===== src/rtl/dmux_pkg.sv =====
// Shared definitions for the 1:8 burst demux: channel count, select width
// and the scheduler state encoding.
package dmux_pkg;

  localparam int NUM_CH = 8;
  localparam int SEL_W  = 3;

  typedef enum logic [1:0] {
    IDLE = 2'd0,
    XFER = 2'd1,
    GAP  = 2'd2
  } state_t;

endpackage


===== src/rtl/dmux_1by8_w.sv =====
// Combinational 1:8 demux of a W-bit beat. Only the addressed channel sees
// the data; every other channel is held at zero.
module dmux_1by8_w
  import dmux_pkg::*;
#(
  parameter int W = 1
) (
  input  logic [W-1:0]        out_data,
  input  logic                out_valid,
  input  logic [SEL_W-1:0]    out_sel,
  output logic [NUM_CH*W-1:0] ch_data,
  output logic [NUM_CH-1:0]   ch_valid
);

  // Route the held beat to its channel, zero everywhere else.
  always_comb begin
    ch_valid = '0;
    ch_data  = '0;
    for (int k = 0; k < NUM_CH; k++) begin
      if (out_valid && (out_sel == SEL_W'(k))) begin
        ch_valid[k]       = 1'b1;
        ch_data[k*W +: W] = out_data;
      end
    end
  end

endmodule


===== src/rtl/dmux_1by8_burst_sched.sv =====
// Burst scheduler for the 1:8 demux: picks a channel per burst (round-robin
// or directed), buffers one beat in an output register with valid/ready
// backpressure, and abandons a burst whose channel stalls too long.
module dmux_1by8_burst_sched
  import dmux_pkg::*;
#(
  parameter int W         = 1,
  parameter int BURST_LEN = 4,
  parameter int STALL_MAX = 16
) (
  input  logic                clk,
  input  logic                rst,
  input  logic [W-1:0]        in_data,
  input  logic                in_valid,
  output logic                in_ready,
  input  logic                mode,
  input  logic [SEL_W-1:0]    dir_sel,
  input  logic [NUM_CH-1:0]   ch_ready,
  output logic [NUM_CH-1:0]   ch_valid,
  output logic [NUM_CH*W-1:0] ch_data,
  output logic [SEL_W-1:0]    sel,
  output logic                busy,
  output logic                stall_err
);

  localparam int BW = $clog2(BURST_LEN) + 1;
  localparam int SW = $clog2(STALL_MAX) + 1;

  state_t           state;
  logic [SEL_W-1:0] rr_ptr;
  logic             burst_dir;
  logic [BW-1:0]    beat_cnt;
  logic [SW-1:0]    stall_cnt;

  logic [W-1:0]     out_data;
  logic [SEL_W-1:0] out_sel;
  logic             out_valid;

  logic             drain;
  logic             fire;
  logic             stalled;
  logic             abort;

  // The held beat drains to its own channel, independent of the current burst.
  assign drain    = out_valid && ch_ready[out_sel];
  assign in_ready = (state == XFER) && (!out_valid || ch_ready[out_sel]);
  assign fire     = in_valid && in_ready;
  assign stalled  = (state == XFER) && out_valid && !ch_ready[out_sel];
  assign abort    = stalled && (stall_cnt == SW'(STALL_MAX - 1));
  assign busy     = (state == XFER) || (state == GAP);

  // Scheduler FSM, burst/stall counters, round-robin pointer and output register.
  always_ff @(posedge clk) begin
    if (rst) begin
      state     <= IDLE;
      rr_ptr    <= '0;
      burst_dir <= 1'b0;
      beat_cnt  <= '0;
      stall_cnt <= '0;
      sel       <= '0;
      stall_err <= 1'b0;
      out_data  <= '0;
      out_sel   <= '0;
      out_valid <= 1'b0;
    end else begin
      stall_err <= 1'b0;

      if (fire) begin
        out_data  <= in_data;
        out_sel   <= sel;
        out_valid <= 1'b1;
      end else if (drain || abort) begin
        out_valid <= 1'b0;
      end

      case (state)
        IDLE: begin
          if (in_valid) begin
            sel       <= mode ? dir_sel : rr_ptr;
            burst_dir <= mode;
            beat_cnt  <= '0;
            stall_cnt <= '0;
            state     <= XFER;
          end
        end
        XFER: begin
          if (abort) begin
            stall_err <= 1'b1;
            stall_cnt <= '0;
            state     <= GAP;
          end else begin
            if (drain) begin
              stall_cnt <= '0;
            end else if (stalled) begin
              stall_cnt <= stall_cnt + 1'b1;
            end
            if (fire) begin
              beat_cnt <= beat_cnt + 1'b1;
              if (beat_cnt == BW'(BURST_LEN - 1)) begin
                state <= GAP;
              end
            end
          end
        end
        GAP: begin
          if (!burst_dir) begin
            rr_ptr <= rr_ptr + 1'b1;
          end
          stall_cnt <= '0;
          state     <= IDLE;
        end
        default: state <= IDLE;
      endcase
    end
  end

  dmux_1by8_w #(.W(W)) u_demux (
    .out_data  (out_data),
    .out_valid (out_valid),
    .out_sel   (out_sel),
    .ch_data   (ch_data),
    .ch_valid  (ch_valid)
  );

endmodule


===== config.mk =====
export PLATFORM = ihp-sg13g2
export DESIGN_NAME = dmux_1by8_burst_sched
export DESIGN_NICKNAME = d
export VERILOG_FILES = /design/src/rtl/dmux_pkg.sv /design/src/rtl/dmux_1by8_w.sv /design/src/rtl/dmux_1by8_burst_sched.sv
export SDC_FILE = /design/constraint.sdc
export NUM_CORES = 1
export LEC_CHECK = 0
export BUFFER_PORTS_ARGS = -buffer_cell sg13g2_buf_2
export CORE_ASPECT_RATIO = 1.1
export CORE_MARGIN = 18
export CORE_UTILIZATION = 58
export CTS_CLUSTER_DIAMETER = 50
export CTS_CLUSTER_SIZE = 5
export DETAILED_ROUTE_END_ITERATION = 10
export PLACE_DENSITY = 0.95
export SYNTH_ARGS = -nofsm -noshare
export SYNTH_HDL_FRONTEND = slang
export SYNTH_SLANG_ARGS = --single-unit

===== constraint.sdc =====
create_clock -name clk -period 1.75 [get_ports clk]
set_input_delay 0.175 -clock clk [delete_from_list [all_inputs] [get_ports clk]]
set_output_delay 0.175 -clock clk [all_outputs]
set_load 0.1 [all_outputs]

==> impl_metrics.toml, run 1 <==
[setup_path]
cp-end-kind = "primary output"
cp_max_fo = 8
r2r_slack_ps = 340
critPathLaunchType = "register"
worstReg2RegStart = "out_sel[1]"
crit_required_ps = 1570
arrival_ps = 1360
r2r.worst_path.cells = 10
crit_type = "reg2out"
setup.worst_path.start = "out_sel[1]"
endpoint = "in_ready"
r2r_end = "out_sel[1]"

[clock_tree]
cts.sinks = 23
cts_buffer_depth = 2
clk_pin_slew_ps = 60
cts_tree = "built"
clock_latency_ps = 200
htreeDepth = 2
cts_root_buf = "buf_2"
cts_resized = 0
hold_buffers = 0
cts_buffers = 5

[worst_hold_path]
min_from = "in_data"
hold_class = "in2reg"

[flow_run]
maxCapViolCount = 0

[timing]
holdWs_ps = 163
fin_crit_ps = 1540
max_freq_mhz = 650
finClkSkew_ps = 5.13
slew_viol_final = 0
drv_fanout = 0
rsz0062_at_grt = "no"
hold_viol = 0
worst_slack_ps = 211
slew_headroom = 0.878
layout_worst_path_cycle_share = 0.879
tightest_slew_ps = 305
setup_viol = 0
setup_tns_ps = 0

[cells_and_area]
drive_gt1_frac = 0.198
area_delta_synth_final_pct = 22.1
multi_input_area_um2 = 1230
regArea_um2 = 1130
final_cell_mix = "buf_2, nor2_1, nand2_1, dfrbpq_1, tiehi"
diodes = 0
final.fill_count = 188
finalNetCount = 259
layout_commonest_cell = "buf_2"

[die]
pin_count = 38
die_x_um = 98.4
taps = 0
rows = 17
die_area_um2 = 10300
die_h_um = 105
initial_core_util = 0.624
coreArea_um2 = 3980

[logic_synthesis]
netlist-cell-type-count = 25
synthCells = 170
syn_avg_cell_area_um2 = 14.6
synth_comb_area_leader = "simple AND/OR/NAND/NOR gates"
yosys-top-cells-area = "dfrbpq_1, nor2_1, nand2_1"
yosysSeqAreaShare = 0.454
ys_ff_latch = 23
synth_xor_area_frac = 0.0409
yosys_warnings = 1
synth-simple-area-share = 0.360
synth_compound_area_frac = 0.0863
synth_top_cell_by_area = "dfrbpq_1"
ys.flop_type = "dfrbpq_1"
syn_area_um2 = 2480
yosys.area.top_type_share = 0.454
yosys-mux-area-fraction = 0.00804

[outcome]
status = "complete, no violations"

[place]
portBuffers = 37
dp_slack_ps = 324
dp_hpwl_um = 3750
place.gp.congestion = 0.439

[routing]
vias_per_cell = 5.29
drt-initial-drc-count = 88
drc = 0
firstDrtPassIters = 4
wire_per_inst_um = 19.0
ant_nets = 0
drt-total-wl_um = 4600
via_count = 1279

[grt]
globalRouteTotalUtil = 0.0654
grt_pass1_wl_um = 7470
grt_antenna_before_repair = 0
grt_remaining_overflow = 0
grt_max_degree = 9
grt_pass1_vias = 1243

[pwr]
ir_drop_v = 0.00448
leakage_nw = 73.5
totalPowerFinal_mw = 1.05
cellPowerDensity_nw_per_um2 = 347
worst min-delay path by stage:
stage	to	cells past startpoint	slack, ps
2_1_floorplan	out_sel[2]	1	230
3_3_place_gp	beat_cnt[2]	2	290
3_5_place_dp	out_sel[0]	2	300
4_1_cts	out_data	3	150
5_1_grt	out_data	3	150
6_report	out_data	3	160
power by group:
part,switching [mW],internal (mW)
combinational,0.104,0.0451
clock,0.105,0.0589
sequential,0.0104,0.729
total,0.219,0.833
cell families (layout without fill, tap and decap cells):
group	count (synthesis)	in the layout
AOI/OAI and AO/OA	22	22
xor gates and xnor gates	7	7
buffers and inverters	11	61
DFF	23	23
muxes	1	1
other	1	23
and+or+nand+nor	105	105
area by class of cell:
type                    instances  share of cell area
clock buffers                   5              0.0150
clock inverters                 1             0.00180
inverters                       6              0.0108
multi-input cells             135               0.406
flip-flops and latches         23               0.372
tie cells                      23              0.0551
repair buffers                 49               0.140
synthesized netlist by cell type (3+ instances only):
master	n
inv_1	6
nand2b_1	14
xor2_1	5
nand4_1	10
o21ai_1	8
nor3_1	8
nor2b_1	4
a21oi_1	11
nand3_1	8
buf_8	3
nor2_1	30
nand2_1	24
dfrbpq_1	23
critical path, stage by stage (launching register included):
cell      delay [ps]
dfrbpq_1         240
buf_1            160
nand2_1           80
nand4_1           60
nand4_1           90
buf_2            120
and2_1           130
nor2_1            70
buf_2            220
metrics by stage:
stage / std cells / instance area [µm²] / utilization
6_report: 242 / 3030 / 0.762
5_1_grt: 242 / 3030 / 0.762
4_1_cts: 238 / 3000 / 0.754
3_5_place_dp: 232 / 2950 / 0.741
3_3_place_gp: 232 / 2950 / 0.741
2_1_floorplan: 192 / 2640 / -
state kept, by name, indices dropped and copies added, names as in the netlist:
register / cells
stall_cnt: 5
burst_dir: 1
out_data: 1
out_sel: 3
rr_ptr: 3
sel: 3
stall_err: 1
state: 2
out_valid: 1
beat_cnt: 3
metal layers:
metal	track usage	wire, µm
Metal4	0	104
Metal3	0.0858	1700
Metal5	0	0
Metal2	0.188	2800
repair_timing:
action	in CTS	in global routing
hold endpoints to repair	0	0
setup buffers	0	4
setup endpoints to repair	0	1
No activity file was read; power rests on OpenSTA's default activity.
==> run 2: changes to the inputs <==
--- a/config.mk
+++ b/config.mk
@@ -15,4 +15,5 @@
 export PLACE_DENSITY = 0.95
 export SYNTH_ARGS = -nofsm -noshare
 export SYNTH_HDL_FRONTEND = slang
+export SYNTH_HIERARCHICAL = 1
 export SYNTH_SLANG_ARGS = --single-unit
==> run 2 against run 1 <==
  * Sequential cell count unchanged
  * First-iteration DRC count is 63% higher
  * Routed wire length rose by 9.8%
  * Global-route usage grew 0.84 points
  * Core utilization up 0.18 points
  * Combinational power grew 4%
  * Clock skew increased by 2.6 ps
  * Via count up 2.0%
  * Die area fell by 0.66%
  * Final cell count is 5.8% lower
  * Total power increased by 1.4%
==> impl_metrics.toml, run 2 <==
[setup_path]
crit_type = "reg2out"
critPathLaunchType = "register"
critPathTopFamily = "multiplexers"
r2r_slack_ps = 250
crit_chain = "mux2_1, mux4_1, nor2_1, nor2_1, buf_2"
crit_top_cell = "nor2_1"
cp_max_fo = 6
arrival_ps = 1410
cp-end-kind = "primary output"
crit_required_ps = 1570
slowest_delay_ps = 280
slowest_stage = "dfrbpq_1"
path_buf_inv = 1

[clock_tree]
hold_buffers = 0
cts_buffer_depth = 2
cts_resized = 0
cts_buffers = 5
cts_tree = "built"
htreeDepth = 2
clock_latency_ps = 210
clk_pin_slew_ps = 70
cts.sinks = 23
cts_root_buf = "buf_2"
postCtsSetupBuffers = 0

[die]
die_h_um = 104
die_area_um2 = 10200
coreArea_um2 = 3950
pin_count = 38
rows = 17
taps = 0
initial_core_util = 0.622
die_x_um = 98.1

[grt]
grt_max_degree = 9
grt_antenna_before_repair = 0
globalRouteTotalUtil = 0.0738
grt_remaining_overflow = 0
grt_pass1_vias = 1258
grt_pass1_wl_um = 7960

[cells_and_area]
largest_reg_flops = 5
layout_commonest_cell = "buf_2"
finalNetCount = 245
top_register = "stall_cnt"
final_cell_mix = "buf_2, nor2_1, dfrbpq_1, tiehi, nand2_1"
drive_gt1_frac = 0.197
area_delta_synth_final_pct = 22.7
diodes = 0

[routing]
drt-metal2-wl_um = 2910
drt-total-wl_um = 5060
firstDrtPassIters = 4
dr_wl_metal3_um = 1920
drt-initial-drc-count = 143
via_count = 1305
routed.top_layer = "Metal4"
ant_nets = 0
wl_metal4_um = 229
wire_per_inst_um = 22.2
drc = 0
vias_per_cell = 5.72

[timing]
setup_tns_ps = 0
fin_crit_ps = 1580
setup_viol = 0
max_freq_mhz = 633
slew_headroom = 0.854
rsz0062_at_grt = "no"
finClkSkew_ps = 7.68
drv_fanout = 0
tightest_slew_ps = 367
layout_worst_path_cycle_share = 0.903
hold_viol = 0
slew_viol_final = 0

[logic_synthesis]
synthTopCellsByCount = "nor2_1, dfrbpq_1, nand2_1"
yosys_warnings = 4
ys_ff_latch = 23
syn_area_um2 = 2460
ys.flop_type = "dfrbpq_1"
syn_avg_cell_area_um2 = 15.3
netlist-cell-type-count = 26
yosysSeqAreaShare = 0.459
synthCells = 161
yosysMostFrequentCell = "nor2_1"
yosys.area.top_type_share = 0.459
yosys-top-cells-area = "dfrbpq_1, nor2_1, mux2_1"
synth_top_cell_by_area = "dfrbpq_1"

[worst_hold_path]
hold_class = "in2reg"

[pwr]
totalPowerFinal_mw = 1.07
cellPowerDensity_nw_per_um2 = 354
leakage_nw = 72.3
ir_drop_v = 0.00240

[flow_run]
maxCapViolCount = 0

[place]
dp_hpwl_um = 4150
portBuffers = 37
place.gp.congestion = 0.451

[outcome]
status = "complete, no violations"
## run 2: cell count changes after synthesis, sizes merged, moves of 4 or more
cell,previous run,this run
and2,1,7
mux2,1,9
nand2,25,14
nand2b,14,7
nand4,10,6
nor2,30,24
nor2b,4,8
## run 2: worst paths after layout
path                                   start            to  cells past startpoint
worst min register to register  stall_cnt[4]  stall_cnt[4]                      2
worst min-delay path                     rst   beat_cnt[0]                      2
worst max register to register    out_sel[2]      out_data                      5
worst max-delay path              out_sel[2]      in_ready                      5
## run 2: per-stage QoR
stage,cells,utilization,worst slack [ps],hold slack [ps],cell area (µm²)
final,228,0.764,170,128,3020
after global placement,222,0.751,362,274,2960
after CTS,228,0.764,161,115,3020
after floorplan,183,-,203,259,2620
after detailed placement,222,0.751,270,273,2960
after global routing,228,0.764,70.1,114,3020
## run 2: cell type report
type,count,area [µm²]
Sequential cell,23,1130
Tie cell,23,167
Inverter,7,38.1
Clock inverter,1,5.44
Timing Repair Buffer,43,379
Fill cell,181,933
Multi-Input combinational cell,126,1250
Clock buffer,5,45.4
## run 2: cells by family after synthesis
group                  synth area share
XOR/XNOR                         0.0236
other                           0.00295
flip-flops                        0.459
multiplexers                     0.0820
buffers and inverters            0.0281
AO/OA/AOI/OAI                    0.0871
AND/OR/NAND/NOR                   0.318
## run 2: per-layer routing
metal	vias to the layer above	GRT usage
Metal5	-	0
Metal1	678	-
Metal2	574	0.215
Metal4	0	0.000960
Metal3	53	0.0941
## run 2: power by group
part	switching, mW	total (mW)	internal [mW]
registers	0.0139	0.741	0.727
clock network	0.112	0.171	0.0590
logic	0.107	0.155	0.0482
total	0.233	1.07	0.834
